$ cat src/rtl/shift_add_mult_ctrl_if.sv
// Operand/result handshake bundle for the sequential shift-add multiplier.
// The master side presents operands and consumes products; the slave side is the multiplier.
interface shift_add_mult_ctrl_if #(
    parameter int unsigned M_WIDTH = 3,
    parameter int unsigned Q_WIDTH = 2
);
    localparam int unsigned P_WIDTH = M_WIDTH + Q_WIDTH;
    localparam int unsigned CNT_W   = (Q_WIDTH > 1) ? $clog2(Q_WIDTH) : 1;

    logic               start_valid;
    logic               start_ready;
    logic [M_WIDTH-1:0] m_in;
    logic [Q_WIDTH-1:0] q_in;
    logic               result_valid;
    logic               result_ready;
    logic [P_WIDTH-1:0] product;
    logic               busy;
    logic [CNT_W-1:0]   row_idx;

    modport master (
        output start_valid,
        output m_in,
        output q_in,
        output result_ready,
        input  start_ready,
        input  result_valid,
        input  product,
        input  busy,
        input  row_idx
    );

    modport slave (
        input  start_valid,
        input  m_in,
        input  q_in,
        input  result_ready,
        output start_ready,
        output result_valid,
        output product,
        output busy,
        output row_idx
    );
endinterface

$ cat src/rtl/shift_add_mult_ctrl.sv
// Unsigned M x Q multiplier that accumulates one shifted partial-product row per clock,
// with valid/ready handshakes on both the operand and the result side.
module shift_add_mult_ctrl #(
    parameter int unsigned M_WIDTH = 3,
    parameter int unsigned Q_WIDTH = 2
) (
    input  logic                  clock,
    input  logic                  reset_n,
    shift_add_mult_ctrl_if.slave  bus_io
);
    localparam int unsigned P_WIDTH = M_WIDTH + Q_WIDTH;
    localparam int unsigned CNT_W   = (Q_WIDTH > 1) ? $clog2(Q_WIDTH) : 1;
    localparam logic [CNT_W-1:0] LastRow = CNT_W'(Q_WIDTH - 1);

    typedef enum logic [1:0] {
        StIdle,
        StAccum,
        StDone
    } state_e;

    state_e             state_q, state_d;
    logic [M_WIDTH-1:0] m_q, m_d;
    logic [Q_WIDTH-1:0] q_q, q_d;
    logic [P_WIDTH-1:0] acc_q, acc_d;
    logic [P_WIDTH-1:0] product_q, product_d;
    logic [CNT_W-1:0]   row_idx_q, row_idx_d;

    logic [P_WIDTH-1:0] addend;
    logic [P_WIDTH-1:0] sum;

    // Single reused partial-product row; shift stays below Q_WIDTH so nothing is lost.
    always_comb begin
        addend = '0;
        if (q_q[row_idx_q]) begin
            addend = P_WIDTH'(m_q) << row_idx_q;
        end
        sum = acc_q + addend;
    end

    always_comb begin
        state_d   = state_q;
        m_d       = m_q;
        q_d       = q_q;
        acc_d     = acc_q;
        product_d = product_q;
        row_idx_d = row_idx_q;
        unique case (state_q)
            StIdle: begin
                if (bus_io.start_valid) begin
                    m_d       = bus_io.m_in;
                    q_d       = bus_io.q_in;
                    acc_d     = '0;
                    row_idx_d = '0;
                    state_d   = StAccum;
                end
            end
            StAccum: begin
                acc_d = sum;
                if (row_idx_q == LastRow) begin
                    product_d = sum;
                    state_d   = StDone;
                end else begin
                    row_idx_d = row_idx_q + CNT_W'(1);
                end
            end
            StDone: begin
                // A start presented here waits for the following idle cycle.
                if (bus_io.result_ready) begin
                    row_idx_d = '0;
                    state_d   = StIdle;
                end
            end
            default: begin
                state_d = StIdle;
            end
        endcase
    end

    always_ff @(posedge clock) begin
        if (!reset_n) begin
            state_q   <= StIdle;
            m_q       <= '0;
            q_q       <= '0;
            acc_q     <= '0;
            product_q <= '0;
            row_idx_q <= '0;
        end else begin
            state_q   <= state_d;
            m_q       <= m_d;
            q_q       <= q_d;
            acc_q     <= acc_d;
            product_q <= product_d;
            row_idx_q <= row_idx_d;
        end
    end

    // Every output is a register or a pure decode of the state register.
    assign bus_io.start_ready  = (state_q == StIdle);
    assign bus_io.result_valid = (state_q == StDone);
    assign bus_io.busy         = (state_q != StIdle);
    assign bus_io.product      = product_q;
    assign bus_io.row_idx      = row_idx_q;

endmodule

$ cat src/flat_wrapper.sv
// flat-port wrapper written by rule: the top's interface ports become plain ports
module shift_add_mult_ctrl_flat 
#(
    parameter int unsigned M_WIDTH = 3,
    parameter int unsigned Q_WIDTH = 2
)
  (clock, reset_n, bus_io_start_valid, bus_io_m_in, bus_io_q_in, bus_io_result_ready, bus_io_start_ready, bus_io_result_valid, bus_io_product, bus_io_busy, bus_io_row_idx);
  shift_add_mult_ctrl_if #(.M_WIDTH(M_WIDTH), .Q_WIDTH(Q_WIDTH)) bus_io_i ();
  input  logic clock;
  input  logic reset_n;
  input wire logic [$bits(bus_io_i.start_valid)-1:0] bus_io_start_valid;
  input wire logic [$bits(bus_io_i.m_in)-1:0] bus_io_m_in;
  input wire logic [$bits(bus_io_i.q_in)-1:0] bus_io_q_in;
  input wire logic [$bits(bus_io_i.result_ready)-1:0] bus_io_result_ready;
  output wire logic [$bits(bus_io_i.start_ready)-1:0] bus_io_start_ready;
  output wire logic [$bits(bus_io_i.result_valid)-1:0] bus_io_result_valid;
  output wire logic [$bits(bus_io_i.product)-1:0] bus_io_product;
  output wire logic [$bits(bus_io_i.busy)-1:0] bus_io_busy;
  output wire logic [$bits(bus_io_i.row_idx)-1:0] bus_io_row_idx;
  assign bus_io_i.start_valid = bus_io_start_valid;
  assign bus_io_i.m_in = bus_io_m_in;
  assign bus_io_i.q_in = bus_io_q_in;
  assign bus_io_i.result_ready = bus_io_result_ready;
  assign bus_io_start_ready = bus_io_i.start_ready;
  assign bus_io_result_valid = bus_io_i.result_valid;
  assign bus_io_product = bus_io_i.product;
  assign bus_io_busy = bus_io_i.busy;
  assign bus_io_row_idx = bus_io_i.row_idx;
  shift_add_mult_ctrl #(.M_WIDTH(M_WIDTH), .Q_WIDTH(Q_WIDTH)) u_core (.clock(clock), .reset_n(reset_n), .bus_io(bus_io_i));
endmodule
$ cat config.mk
export PLATFORM = ihp-sg13g2
export DESIGN_NAME = shift_add_mult_ctrl_flat
export DESIGN_NICKNAME = d
export VERILOG_FILES = /design/src/rtl/shift_add_mult_ctrl_if.sv /design/src/rtl/shift_add_mult_ctrl.sv /design/src/flat_wrapper.sv
export SDC_FILE = /design/constraint.sdc
export NUM_CORES = 1
export LEC_CHECK = 0
export BUFFER_PORTS_ARGS = -buffer_cell sg13g2_buf_2
export CAP_MARGIN = 25
export CELL_PAD_IN_SITES_DETAIL_PLACEMENT = 0
export CELL_PAD_IN_SITES_GLOBAL_PLACEMENT = 1
export CORE_MARGIN = 20
export CORE_UTILIZATION = 40
export CTS_CLUSTER_SIZE = 6
export DETAILED_ROUTE_END_ITERATION = 7
export PLACE_DENSITY_LB_ADDON = 0.1
export SYNTH_ARGS = -nofsm -noshare
export SYNTH_HDL_FRONTEND = slang
export SYNTH_SLANG_ARGS = --single-unit
$ cat constraint.sdc
create_clock -name clock -period 1.6 [get_ports clock]
set_input_delay 0.24 -clock clock [delete_from_list [all_inputs] [get_ports clock]]
set_output_delay 0.24 -clock clock [all_outputs]
set_load 0.01 [all_outputs]
After elaboration in Yosys (flattened, before gate mapping)
Index checks and enable logic that the tools add are counted.
{"block": "word_totals", "register_bits": 18, "input_bits": 9, "out_inout_bits": 9, "wordCells": 37}
{"block": "op_classes", "n_addsub": 2, "order_cmp": 1, "n_eq_ne": 5, "shifts": 1, "mux": 13, "reduce_logical": 9}
{"cell": "$mux 5", "count": 2}
{"cell": "$pmux 5 s2", "count": 1}
{"cell": "$mux 2", "count": 3}
{"cell": "$pmux 2 s3", "count": 1}
{"cell": "$reduce_and 2->1", "count": 3}
{"cell": "$reduce_and 3->1", "count": 2}
{"cell": "$add 5x5->5", "count": 1}
{"cell": "$mux 1", "count": 5}
{"cell": "$shl 3x1->5", "count": 1}
{"cell": "$ne 2x2->1 const B", "count": 2}
{"cell": "$reduce_bool 2->1", "count": 2}
{"cell": "$pmux 1 s3", "count": 1}
{"cell": "$reduce_bool 3->1", "count": 1}
{"cell": "$eq 2x1->1 const B", "count": 1}
{"cell": "$eq 2x2->1 const B", "count": 1}
{"cell": "$logic_not 2->1", "count": 1}
{"cell": "$lt 1x2->1 const B", "count": 1}
{"cell": "$ne 2x1->1 const B", "count": 1}
{"cell": "$add 1x1->1 const B", "count": 1}

Depth between registers and ports, before layout
Gate-level depths: netlist of the first run.
{"block": "depth", "depth_word": 5, "depth_mapped": 7, "mapped_depth_nobuf": 6}

Worst setup path before layout of the first run
Ideal clock, no wire load.
{"block": "synth_path", "path_type": "reg-to-reg", "from": "register u_core.row_idx_q (netlist: u_core.bus_io.row_idx)", "to": "register u_core.product_q[3] (netlist: u_core.bus_io.product[3])", "setup_ns": 0.120, "t_arrival_ns": 1.122, "t_required_ns": 1.480, "slack_ns": 0.358, "path_stages_with_launch": 8, "path_buffers": 1, "synth_period_minus_slack_ns": 1.242, "cell_sequence": "dfrbpq_1 > buf_8 > nand3b_1 > and2_2 > nand3_1 > a221oi_1 > or4_1 > and4_1"}
{"block": "synth_via", "elab_chain_cells": 4, "elab_cells_between_ends": 6, "cone_classes": "1 x add/sub; 1 x shift; 3 x mux; 1 x reduce/logical"}
{"item": "start: declaration", "line_no": "shift_add_mult_ctrl.sv:26", "text": "logic [CNT_W-1:0] row_idx_q, row_idx_d;"}
{"item": "start signal: assignment", "line_no": "shift_add_mult_ctrl.sv:93", "text": "row_idx_q <= row_idx_d;"}
{"item": "$mux 1 (not written as such) (2 in series)", "line_no": "shift_add_mult_ctrl.sv:34", "text": "if (q_q[row_idx_q]) begin"}
{"item": "$mux 5", "line_no": "shift_add_mult_ctrl.sv:34"}
{"item": "$add 5x5->5", "line_no": "shift_add_mult_ctrl.sv:37", "text": "sum = acc_q + addend;"}
{"item": "end signal: assignment", "line_no": "shift_add_mult_ctrl.sv:92", "text": "product_q <= product_d;"}
{"item": "end: declaration", "line_no": "shift_add_mult_ctrl.sv:25", "text": "logic [P_WIDTH-1:0] product_q, product_d;"}
Several ways; a longest one is shown, not always the timed one. The select of a mux whose other input is x is not followed.
A chain may end at the register's enable or synchronous reset.

Worst setup path in the final report of the first run
{"block": "layout_path", "from": "register u_core.row_idx_q (netlist: u_core.bus_io.row_idx)", "to": "register u_core.acc_q[4]"}
{"block": "layout_via", "elab_chain_cells": 5, "elab_cells_between_ends": 6, "cone_classes": "1 x add/sub; 1 x shift; 4 x mux"}
{"item": "$mux 1 (not written as such) (2 in series)", "line_no": "shift_add_mult_ctrl.sv:34"}
{"item": "$mux 5 (*)", "line_no": "shift_add_mult_ctrl.sv:34"}
{"item": "$add 5x5->5 (*)", "line_no": "shift_add_mult_ctrl.sv:37"}
{"item": "$pmux 5 s2 (*)", "line_no": "shift_add_mult_ctrl.sv:47", "text": "unique case (state_q)"}
{"item": "end signal: assignment", "line_no": "shift_add_mult_ctrl.sv:84", "text": "acc_q <= '0;"}
{"item": "end signal: assignment", "line_no": "shift_add_mult_ctrl.sv:91", "text": "acc_q <= acc_d;"}
{"item": "end: declaration", "line_no": "shift_add_mult_ctrl.sv:24", "text": "logic [P_WIDTH-1:0] acc_q, acc_d;"}
Mark *: on every way between the ends. The rest lies on a longest branch, timed or not. The select of a mux whose other input is x is not followed.

==> metrics.log, run 1 <==
INFO  metric grt_use_metal2 = 12.95%
INFO  metric grtUsagemetal4 = 0.2355%
INFO  metric hold_class = in -> reg
INFO  metric fill_cells = 314
INFO  metric grt_max_degree = 9
INFO  metric cts_repair_resize_count = 0
INFO  metric rr_worst_depth = 7
INFO  metric power_per_cell_area = 390.9 nW/um^2
INFO  metric slew-limit-headroom = 84.28%
INFO  metric synthTopCellsByArea = sg13g2_dfrbpq_1 43%, sg13g2_a21oi_1 8.4%, sg13g2_nand2_1 6.7%
INFO  metric antenna_left = 0
INFO  metric start_point_of_the_critical_path = u_core.bus_io.row_idx
INFO  metric max_clock_freq = 0.7055 GHz
INFO  metric finalCritPeriodShare = 88.58%
INFO  metric clock_tree.root_cell = sg13g2_buf_4
INFO  metric critical_path_class = reg -> reg
INFO  metric gr-max-usage-layer = Metal2
INFO  metric synthDominantAreaCellType = sg13g2_dfrbpq_1
INFO  metric rr_startpoint = u_core.bus_io.row_idx
INFO  metric grt_remaining_overflow = 0
INFO  metric maxSlewViolCount = 0
INFO  metric synth_cell_type_count = 31
INFO  metric clk_path_buf_depth = 2
INFO  metric numPortBuffers = 17
INFO  metric clock_skew = 0.003182 ns
INFO  metric drc = 0
INFO  metric multi_input_area = 1074 sq um
INFO  metric number_of_antenna_violations_at_the_first_check_in_global_routing = 0
INFO  metric worst_r2r_endpoint = u_core.acc_q[4]
INFO  metric timing.critical_path.fanout_max = 6
INFO  metric postRouteWirelength = 3.968 mm
INFO  metric globalRouteTotalUtil = 4.840%
INFO  metric timing.critical_path.to_type = flip-flop
INFO  metric drtPass1Iterations = 4
INFO  metric worst_slew_pin_slew = 0.3942 ns
INFO  metric floorplan.die.height = 111.7 microns
INFO  metric setup_viol = 0
INFO  metric dp_hpwl = 3.162 mm
INFO  metric hold_violations = 0
INFO  metric worstSkewPairLatency = 0.19 ns
INFO  metric initial_utilization = 42.24%
INFO  metric netlist.area_leader.share = 42.90%
INFO  metric routed-via-count = 1048
INFO  metric nNetsFinal = 192
INFO  metric fraction_of_final_layout_cells_with_drive_strength_greater_than_1 = 15.30%
INFO  metric core_region_area = 4866 sq um
INFO  metric full_die_area = 12470 sq um
INFO  metric syn_area_per_cell = 14.68 sq um
INFO  metric worst_ep_arrival_time = 1.47 ns
INFO  metric rsz0062_at_grt = false
INFO  metric postSynthCellCount = 140
INFO  metric synth.cell_area = 2056 sq um
INFO  metric pins_over_their_fanout_limit = 0
INFO  metric leakagePower = 157.1 nW
INFO  metric synth_sequential_area_ratio = 42.90%
INFO  metric drt_first_iter_violations = 45
INFO  metric metal3_track_usage_gr = 7.010%
INFO  metric wl_per_cell = 21.68 microns
INFO  metric diodes = 0
INFO  metric post-cts-setup-buffer-count = 0
INFO  metric startpoint_type = flip-flop
INFO  metric sequential_cell_area = 881.8 sq um
INFO  metric status = completed
INFO  metric cts_hold_buf = 0
INFO  metric setup_total_negative_slack = 0 ns
INFO  metric placedCellCount = 176
INFO  metric rrSetupSlack = 0.18 ns
INFO  metric avgViaCountPerCell = 5.727
INFO  metric first_global_vias = 1073
INFO  metric die-width = 111.7 microns
INFO  metric final_cells = 183
INFO  metric ir_drop = 3.609 mV
INFO  metric clock_sinks = 18
INFO  metric grt_pass1_wl = 6.501 mm
INFO  metric final_critical_delay_including_setup_and_external_delays = 1.417 ns
INFO  metric h_tree_lvl_count = 2
INFO  metric rows = 18
INFO  metric yosysWarnings = 1
INFO  metric max_cap_violations = 0
INFO  metric crit_end = u_core.acc_q[4]
INFO  metric cts-buffers-inserted = 5
INFO  metric gp_routability_congestion = 0.4781
INFO  metric synth.ff_latch_count = 18
INFO  metric clk_transition_reported_paths = 0.04 ns
INFO  metric hold-path-cell-count = 3
INFO  metric cp_data_required_time = 1.65 ns
INFO  metric number_of_tap_cells_inserted = 0
INFO  metric layout-area-overhead-vs-synth = 17.39%
INFO  metric tritoncts = done
INFO  metric boundaryPins = 18
[area by class of cell]
cell class                 count  area share, %
timing repair buffer          24          8.496
clock buffer                   5          3.008
inverter                       7          1.579
clock inverter                 2         0.4511
multi-input combinational    109          44.51
tie                           18          5.414
sequential                    18          36.54
[per-stage QoR]
step	utilization [%]	power (mW)	hold slack [ns]	area (sq um)	worst slack, ns
6_report	49.59	0.9433	0.2236	2413	0.1827
3_5_place_dp	47.87	0.7224	0.2887	2330	0.2326
4_1_cts	49.59	0.9511	0.2152	2413	0.2119
5_1_grt	49.59	0.9801	0.2143	2413	0.1079
3_3_place_gp	47.87	0.7207	0.2848	2330	0.3301
2_1_floorplan	-	0.6931	0.2844	2179	0.3579
[worst min path at each step]
stage | start | end | slack, ns
finish | bus_io_m_in[1] | u_core.m_q[1] | 0.22
global route | bus_io_m_in[0] | u_core.m_q[0] | 0.21
CTS | bus_io_m_in[1] | u_core.m_q[1] | 0.22
detailed placement | u_core.bus_io.product[2] | u_core.bus_io.product[2] | 0.29
global placement | u_core.bus_io.product[2] | u_core.bus_io.product[2] | 0.28
floorplan | u_core.acc_q[4] | u_core.acc_q[4] | 0.28
[where the power goes]
group	total, mW	internal [mW]	switching [mW]
clock	0.228	0.119	0.110
sequential	0.639	0.626	0.0123
combinational	0.0764	0.0301	0.0463
total	0.943	0.775	0.168
[cells by family after synthesis]
kind of cell           after synthesis  share of synthesized area (%)
AO/OA/AOI/OAI                       37                          17.74
XOR/XNOR                             2                          1.412
buffers and inverters               12                          4.501
flip-flops                          18                          42.90
multiplexers                         3                          2.648
other                                1                         0.3531
AND/OR/NAND/NOR                     67                          30.45
[state kept, by name, summed over array words and instances, names as in the netlist]
| signal | flops |
|---|---|
| u_core.m_q | 3 |
| u_core.q_q | 2 |
| u_core.acc_q | 5 |
| u_core.bus_io.product | 5 |
| u_core.state_q | 2 |
| u_core.bus_io.row_idx | 1 |
[synth_stat cells]
cell,count
sg13g2_nor2b_2,1
sg13g2_tiehi,1
sg13g2_o21ai_1,11
sg13g2_a21o_2,2
sg13g2_a21o_1,1
sg13g2_nor3_2,1
sg13g2_buf_1,3
sg13g2_and2_2,1
sg13g2_and3_1,2
sg13g2_nor2_1,7
sg13g2_mux2_1,3
sg13g2_dfrbpq_1,18
sg13g2_nor3_1,1
sg13g2_inv_1,7
sg13g2_and2_1,2
sg13g2_buf_8,1
sg13g2_xnor2_1,2
sg13g2_and3_2,1
sg13g2_nand2b_1,4
sg13g2_nand2_1,19
sg13g2_or4_1,2
sg13g2_a21oi_1,19
sg13g2_nand4_1,2
sg13g2_and4_1,3
sg13g2_or2_1,3
sg13g2_a22oi_1,2
sg13g2_a221oi_1,2
sg13g2_nor2b_1,1
sg13g2_nand3b_1,3
sg13g2_buf_2,1
sg13g2_nand3_1,14
[layout by cell type, fill, tap and decap left out]
cell type        count
sg13g2_tiehi        18
sg13g2_and2_1        2
sg13g2_buf_2        17
sg13g2_and3_2        1
sg13g2_buf_4         5
sg13g2_a21o_2        2
sg13g2_mux2_1        3
sg13g2_buf_1         7
sg13g2_nor2b_2       1
sg13g2_and4_1        3
sg13g2_a21o_1        1
sg13g2_nor3_1        1
sg13g2_nand3_1      14
sg13g2_nand2_1      19
sg13g2_a221oi_1      2
sg13g2_or2_1         3
sg13g2_nor2b_1       1
sg13g2_nand3b_1      3
sg13g2_nor3_2        1
sg13g2_and2_2        1
sg13g2_nand2b_1      4
sg13g2_o21ai_1      11
sg13g2_nor2_1        7
sg13g2_or4_1         2
sg13g2_xnor2_1       2
sg13g2_a22oi_1       2
sg13g2_a21oi_1      19
sg13g2_nand4_1       2
sg13g2_dfrbpq_1     18
sg13g2_inv_1         9
sg13g2_and3_1        2
[critical path, cell delays in order (launching register included)]
cell,delay (ns)
sg13g2_dfrbpq_1,0.22
sg13g2_buf_1,0.12
sg13g2_nor2b_2,0.09
sg13g2_nand4_1,0.26
sg13g2_and4_1,0.18
sg13g2_nor3_2,0.12
sg13g2_mux2_1,0.19
sg13g2_o21ai_1,0.11
[routing by layer]
metal / wire length (microns) / part of all wire (%) / vias to the layer above
Metal1: - / - / 576
Metal2: 2259 / 57 / 447
Metal3: 1611 / 41 / 23
Metal4: 97 / 2.4 / 2
Metal5: 0 / 0 / -
Power figures use the tool's default switching activity.
==> run 2, diff against run 1 <==
Clock period 1.6 ns to 1.2 ns, I/O delays scaled along.
==> run 2 against run 1 <==
- the run now ends with negative setup slack unresolved
- largest power group unchanged
- clock-buffer cell count increased by 1
- first-iteration DRC count is 84% higher
- flip-flop and latch count unchanged
- wire length increased by 4.5%
- sequential share of layout area fell by 2.5 points
- setup slack worse by 0.20 ns
- die area unchanged
- clock power is 38% higher
==> metrics.log, run 2 (synthesis results as in run 1) <==
INFO  metric clock_sinks = 18 (unchanged)
INFO  metric antenna_left = 0 (unchanged)
INFO  metric cts_hold_buf = 0 (unchanged)
INFO  metric rr_worst_depth = 7 (unchanged)
INFO  metric sequential_cell_area = 889.1 sq um (+0.82%)
INFO  metric worst_ep_arrival_time = 1.29 ns (-0.18 ns)
INFO  metric worstSkewPairLatency = 0.19 ns (about the same)
INFO  metric maxSlewViolCount = 0 (unchanged)
INFO  metric initial_utilization = 42.24% (unchanged)
INFO  metric drc = 0 (unchanged)
INFO  metric slew-limit-headroom = 88.19% (+3.9 points)
INFO  metric max_cap_violations = 0 (unchanged)
INFO  metric ir_drop = 4.815 mV (+33%)
INFO  metric cts-buffers-inserted = 5 (unchanged)
INFO  metric cp_cell_sequence = nand3_1, a21o_2, buf_1, a221oi_1, a21o_2, or4_1, and4_1
INFO  metric rsz0062_at_grt = true
INFO  metric timing.hold.ws = 0.1635 ns (-0.06007 ns)
INFO  metric dp_hpwl = 3.101 mm (-1.9%)
INFO  metric layout-area-overhead-vs-synth = 26.92%
INFO  metric startpoint_type = flip-flop
INFO  metric wl_per_cell = 20.03 microns (-7.6%)
INFO  metric full_die_area = 12470 sq um (unchanged)
INFO  metric multi_input_area = 1085 sq um (+1.0%)
INFO  metric grt_remaining_overflow = 0 (unchanged)
INFO  metric number_of_tap_cells_inserted = 0 (unchanged)
INFO  metric clock_skew = 0.006447 ns (+0.003265 ns)
INFO  metric max_clock_freq = 0.8202 GHz (+16%)
INFO  metric grt_pass1_wl = 6.739 mm (+3.7%)
INFO  metric fraction_of_final_layout_cells_with_drive_strength_greater_than_1 = 17.39% (+2.1 points)
INFO  metric floorplan.die.height = 111.7 microns (unchanged)
INFO  metric cp_data_required_time = 1.27 ns (-0.38 ns)
INFO  metric worst_path_slowest_cell = sg13g2_dfrbpq_2
INFO  metric tritoncts = done
INFO  metric routed-via-count = 1164 (+11%)
INFO  metric rows = 18 (unchanged)
INFO  metric clk_transition_reported_paths = 0.04 ns (about the same)
INFO  metric hold_violations = 0 (unchanged)
INFO  metric core_region_area = 4866 sq um (unchanged)
INFO  metric final_cell_area = 2609 sq um (+8.1%)
INFO  metric number_of_antenna_violations_at_the_first_check_in_global_routing = 0 (unchanged)
INFO  metric final_critical_delay_including_setup_and_external_delays = 1.219 ns (-0.1982 ns)
INFO  metric worst_path_most_repeated_cell = sg13g2_a21o_2
INFO  metric postRouteWirelength = 4.147 mm (+4.5%)
INFO  metric boundaryPins = 18 (unchanged)
INFO  metric drt_first_iter_violations = 83 (+84%)
INFO  metric layout_common_cells = 29 x sg13g2_buf_1, 19 x sg13g2_nand2_1, 19 x sg13g2_buf_2
INFO  metric clk_path_buf_depth = 2 (unchanged)
INFO  metric nNetsFinal = 215 (+12%)
INFO  metric pins_over_their_fanout_limit = 0 (unchanged)
INFO  metric gp_routability_congestion = 0.4731 (-1.0%)
INFO  metric worst_slew_pin_slew = 0.2962 ns (-0.09796 ns)
INFO  metric placed_cell_area = 2404 sq um (+3.2%)
INFO  metric grt_max_degree = 9 (unchanged)
INFO  metric hold-path-cell-count = 3 (unchanged)
INFO  metric die-width = 111.7 microns (unchanged)
INFO  metric final_cells = 207 (+13%)
INFO  metric placedCellCount = 186 (+5.7%)
INFO  metric timing.critical_path.fanout_max = 6 (unchanged)
INFO  metric finalCritPeriodShare = 101.6% (+13 points)
INFO  metric timing.critical_path.to_type = flip-flop
INFO  metric failed_checks = negative setup slack
INFO  metric globalRouteTotalUtil = 4.873% (+0.034 points)
INFO  metric drtPass1Iterations = 4 (unchanged)
INFO  metric critical_path_class = reg -> reg
INFO  metric layout.cells.most_common = sg13g2_buf_1
INFO  metric fill_cells = 303 (-3.5%)
INFO  metric leakagePower = 148.6 nW (-5.5%)
INFO  metric numPortBuffers = 17 (unchanged)
INFO  metric crit_path_max_incr_delay = 0.22 ns (-0.04 ns)
INFO  metric avgViaCountPerCell = 5.623 (-1.8%)
INFO  metric power_per_cell_area = 489.0 nW/um^2 (+25%)
INFO  metric setup_viol = 1 (+1)
INFO  metric hold_class = in -> reg
INFO  metric diodes = 0 (unchanged)
INFO  metric status = finished with violations
INFO  metric first_global_vias = 1134 (+5.7%)
INFO  metric fin_ws = -0.01915 ns (-0.2018 ns)
INFO  metric h_tree_lvl_count = 2 (unchanged)
INFO  metric clock_tree.root_cell = sg13g2_buf_4
run 2: cell types whose count changed in the layout (fill, tap and decap cells not counted):
cell	delta
sg13g2_buf_1	+22
sg13g2_dfrbpq_1	-4
sg13g2_dfrbpq_2	+4
sg13g2_a21oi_1	-2
sg13g2_a21oi_2	+2
sg13g2_buf_2	+2
run 2: layout make-up:
class | instances | share of cell area [%]
Sequential cell | 18 | 34.08
Inverter | 7 | 1.460
Timing Repair Buffer | 47 | 14.39
Clock buffer | 6 | 3.060
Multi-Input combinational cell | 109 | 41.59
Tie cell | 18 | 5.007
Clock inverter | 2 | 0.4172
run 2: path summary, 6_finish.rpt:
kind | slack [ns] | startpoint | end
hold / removal | 0.16 | bus_io_q_in[0] | u_core.q_q[0]
hold reg to reg | 0.30 | u_core.bus_io.product[1] | u_core.bus_io.product[1]
setup / recovery | -0.02 | u_core.bus_io.row_idx | u_core.bus_io.product[3]
setup reg to reg | -0.02 | u_core.bus_io.row_idx | u_core.bus_io.product[3]
run 2: per-layer routing:
metal / global-route usage (%) / vias up / routed length [microns] / share of wire (%)
Metal4: 0 / 0 / 222 / 5.4
Metal3: 7.563 / 45 / 1717 / 41
Metal5: 0 / - / 0 / 0
Metal2: 12.60 / 495 / 2207 / 53
Metal1: - / 624 / - / -
run 2: worst max-delay path: cells and delay by family (launching register included):
kind | cells | cell delay [ns]
AOI/OAI and AO/OA | 3 | 0.47
and+or+nand+nor | 3 | 0.32
DFF | 1 | 0.22
buffers and inverters | 1 | 0.10
run 2: timing repair:
action                     CTS  global route
setup endpoints to repair    6             6
setup buffers                1            12
pin swaps                    1             7
gates cloned                 0             0
gates resized for setup      0             6
run 2: metrics by stage:
stage,TNS (ns),utilization (%),worst slack [ns],power [mW]
after global placement,-0.004230,49.40,-0.004230,0.9661
after CTS,0,51.45,0.001451,1.280
after floorplan,0,-,0.007845,0.9249
after detailed placement,-0.1919,49.40,-0.08216,0.9659
final,-0.01915,53.62,-0.01915,1.276
after global routing,-0.4203,53.62,-0.09956,1.331
run 2: power breakdown:
| part | internal [mW] | switching (mW) | total (mW) |
|---|---|---|---|
| Sequential | 0.838 | 0.0144 | 0.852 |
| Combinational | 0.0448 | 0.0642 | 0.109 |
| Clock | 0.167 | 0.147 | 0.315 |
| Total | 1.05 | 0.226 | 1.28 |
==> run 3, diff against run 2 <==
Settings changed: CORE_MARGIN 20 to default, SETUP_SLACK_MARGIN from default to 0.5.
==> run 3 against run 2 <==
- the run now ends clean
- cell area up 9.2%
- flip-flop and latch count is the same
- via count is 0.95% higher
- clock power is 4% lower
- sequential power is 0.5% higher
- critical path depth unchanged
- critical path type unchanged
- largest cell class unchanged
- largest power group unchanged
- highest routed layer unchanged
==> metrics.log, run 3 (synthesis results as in run 1) <==
INFO  metric hold_path.startpoint = bus_io_q_in[0]
INFO  metric critical_path_class = reg -> reg
INFO  metric hold-path-cell-count = 3 (unchanged)
INFO  metric rsz0062_at_grt = true
INFO  metric drc = 0 (unchanged)
INFO  metric worst_r2r_endpoint = u_core.bus_io.product[3]
INFO  metric layout_common_cells = 26 x sg13g2_buf_1, 22 x sg13g2_buf_2, 18 x sg13g2_tiehi
INFO  metric timing.critical_path.fanout_max = 7 (+1)
INFO  metric layout-area-overhead-vs-synth = 38.66%
INFO  metric postRouteWirelength = 4.530 mm (+9.2%)
INFO  metric nNetsFinal = 223 (+3.7%)
INFO  metric clock_skew = 0.001872 ns (-0.004575 ns)
INFO  metric clk_transition_reported_paths = 0.04 ns (about the same)
INFO  metric clock_sinks = 18 (unchanged)
INFO  metric pins_over_their_fanout_limit = 0 (unchanged)
INFO  metric drtPass1Iterations = 4 (unchanged)
INFO  metric slew-limit-headroom = 92.30% (+4.1 points)
INFO  metric h_tree_lvl_count = 2 (unchanged)
INFO  metric wl_per_cell = 21.17 microns (+5.7%)
INFO  metric floorplan.die.height = 106.7 microns (-4.5%)
INFO  metric layout.cells.most_common = sg13g2_buf_1
INFO  metric routed-wl-metal3 = 1.749 mm (+1.9%)
INFO  metric dr.max_layer_used = Metal4
INFO  metric wirelength_metal2 = 2.583 mm (+17%)
INFO  metric routed-via-count = 1175 (+0.95%)
INFO  metric number_of_tap_cells_inserted = 0 (unchanged)
INFO  metric boundaryPins = 18 (unchanged)
INFO  metric drt_first_iter_violations = 83 (unchanged)
INFO  metric globalRouteTotalUtil = 5.987% (+1.1 points)
INFO  metric status = completed
INFO  metric final_critical_delay_including_setup_and_external_delays = 1.188 ns (-0.03138 ns)
INFO  metric core_region_area = 4834 sq um (-0.67%)
INFO  metric max_cap_violations = 0 (unchanged)
INFO  metric setup_viol = 0 (-1)
INFO  metric hold_class = in -> reg
INFO  metric finalCritPeriodShare = 98.98% (-2.6 points)
INFO  metric fin_util = 58.97% (+5.4 points)
INFO  metric tritoncts = done
INFO  metric power_per_cell_area = 465.6 nW/um^2 (-4.8%)
INFO  metric number_of_antenna_violations_at_the_first_check_in_global_routing = 0 (unchanged)
INFO  metric initial_utilization = 42.53% (+0.29 points)
INFO  metric min_delay_worst_endpoint = u_core.q_q[0]
INFO  metric worst_ep_arrival_time = 1.27 ns (-0.02 ns)
INFO  metric grt_pass1_wl = 7.300 mm (+8.3%)
INFO  metric hold_violations = 0 (unchanged)
INFO  metric gp_routability_congestion = 0.4539 (-4.1%)
INFO  metric rr_startpoint = u_core.bus_io.row_idx
INFO  metric antenna_left = 0 (unchanged)
INFO  metric cts_hold_buf = 0 (unchanged)
INFO  metric avgViaCountPerCell = 5.491 (-2.4%)
INFO  metric full_die_area = 11380 sq um (-8.8%)
INFO  metric numPortBuffers = 17 (unchanged)
INFO  metric setup_total_negative_slack = 0 ns (+0.01915 ns)
INFO  metric rrSetupSlack = 0.01 ns (+0.03 ns)
INFO  metric timing.hold.ws = 0.1711 ns (+0.007533 ns)
INFO  metric diodes = 0 (unchanged)
INFO  metric timing.critical_path.to_type = flip-flop
INFO  metric die-width = 106.7 microns (-4.5%)
INFO  metric ir_drop = 5.361 mV (+11%)
INFO  metric leakagePower = 137.3 nW (-7.6%)
INFO  metric dp_hpwl = 3.242 mm (+4.6%)
INFO  metric clk_path_buf_depth = 2 (unchanged)
INFO  metric rows = 18 (unchanged)
INFO  metric fraction_of_final_layout_cells_with_drive_strength_greater_than_1 = 30.84% (+13 points)
INFO  metric rr_worst_depth = 7 (unchanged)
INFO  metric worst_slew_pin_slew = 0.1931 ns (-0.1031 ns)
INFO  metric clock_tree.root_cell = sg13g2_buf_4
INFO  metric cp_data_required_time = 1.28 ns (about the same)
INFO  metric dr_wl_metal4 = 197 microns (-11%)
INFO  metric first_global_vias = 1152 (+1.6%)
INFO  metric grt_max_degree = 9 (unchanged)
INFO  metric grt_remaining_overflow = 0 (unchanged)
INFO  metric power.total = 1.327 mW (+4.0%)
INFO  metric final_cells = 214 (+3.4%)
INFO  metric worstSkewPairLatency = 0.19 ns (about the same)
INFO  metric startpoint_type = flip-flop
INFO  metric cts-buffers-inserted = 5 (unchanged)
INFO  metric maxSlewViolCount = 0 (unchanged)
INFO  metric placedCellCount = 185 (-0.54%)
INFO  metric max_clock_freq = 0.8419 GHz (+2.6%)
## run 3: worst max path at each step
stage,startpoint,end
floorplan,u_core.bus_io.row_idx,u_core.bus_io.product[3]
finish,u_core.bus_io.row_idx,u_core.bus_io.product[3]
CTS,u_core.bus_io.row_idx,u_core.bus_io.product[3]
detailed placement,u_core.q_q[1],u_core.bus_io.product[3]
global route,u_core.bus_io.row_idx,u_core.bus_io.product[3]
global placement,u_core.bus_io.row_idx,u_core.bus_io.product[4]
## run 3: metrics by stage
step,instance area [sq um],setup slack [ns]
2_1_floorplan,2199,0.008684
3_3_place_gp,2419,0.02962
3_5_place_dp,2419,-0.009757
4_1_cts,2684,0.02779
5_1_grt,2850,-0.05306
6_report,2850,0.01222
## run 3: final cells by class
| class | count | area, sq um |
|---|---|---|
| fillers | 284 | 1983 |
| multi-input cells | 109 | 1147 |
| flip-flops and latches | 18 | 896.3 |
| repair buffers | 55 | 544.3 |
| tie cells | 18 | 130.6 |
| clock buffers | 5 | 72.58 |
| inverters | 7 | 48.99 |
| clock inverters | 2 | 10.89 |
## run 3: critical path, stage by stage (launching register included)
cell	delay [ns]
sg13g2_dfrbpq_2	0.22
sg13g2_nand3b_1	0.10
sg13g2_a21o_2	0.15
sg13g2_nand3_1	0.11
sg13g2_a221oi_1	0.22
sg13g2_buf_1	0.13
sg13g2_o21ai_1	0.06
sg13g2_and4_1	0.08
## run 3: layer usage
metal,track usage [%],up-vias
Metal2,16.23,499
Metal5,0,-
Metal3,8.634,37
Metal4,0,0
Metal1,-,639
## run 3: power breakdown
group          internal (mW)  switching [mW]  total (mW)
Combinational         0.0846          0.0834       0.168
Clock                  0.158           0.145       0.303
Sequential             0.840          0.0163       0.856
## run 3: timing repair
| item | 4_1_cts | 5_1_grt |
|---|---|---|
| cloned | 0 | 0 |
| endpoints found under the hold margin | 0 | 0 |
| setup buffers | 11 | 11 |
| gates resized for setup | 20 | 18 |
| pin swaps | 16 | 28 |
| endpoints found under the setup margin | 20 | 22 |
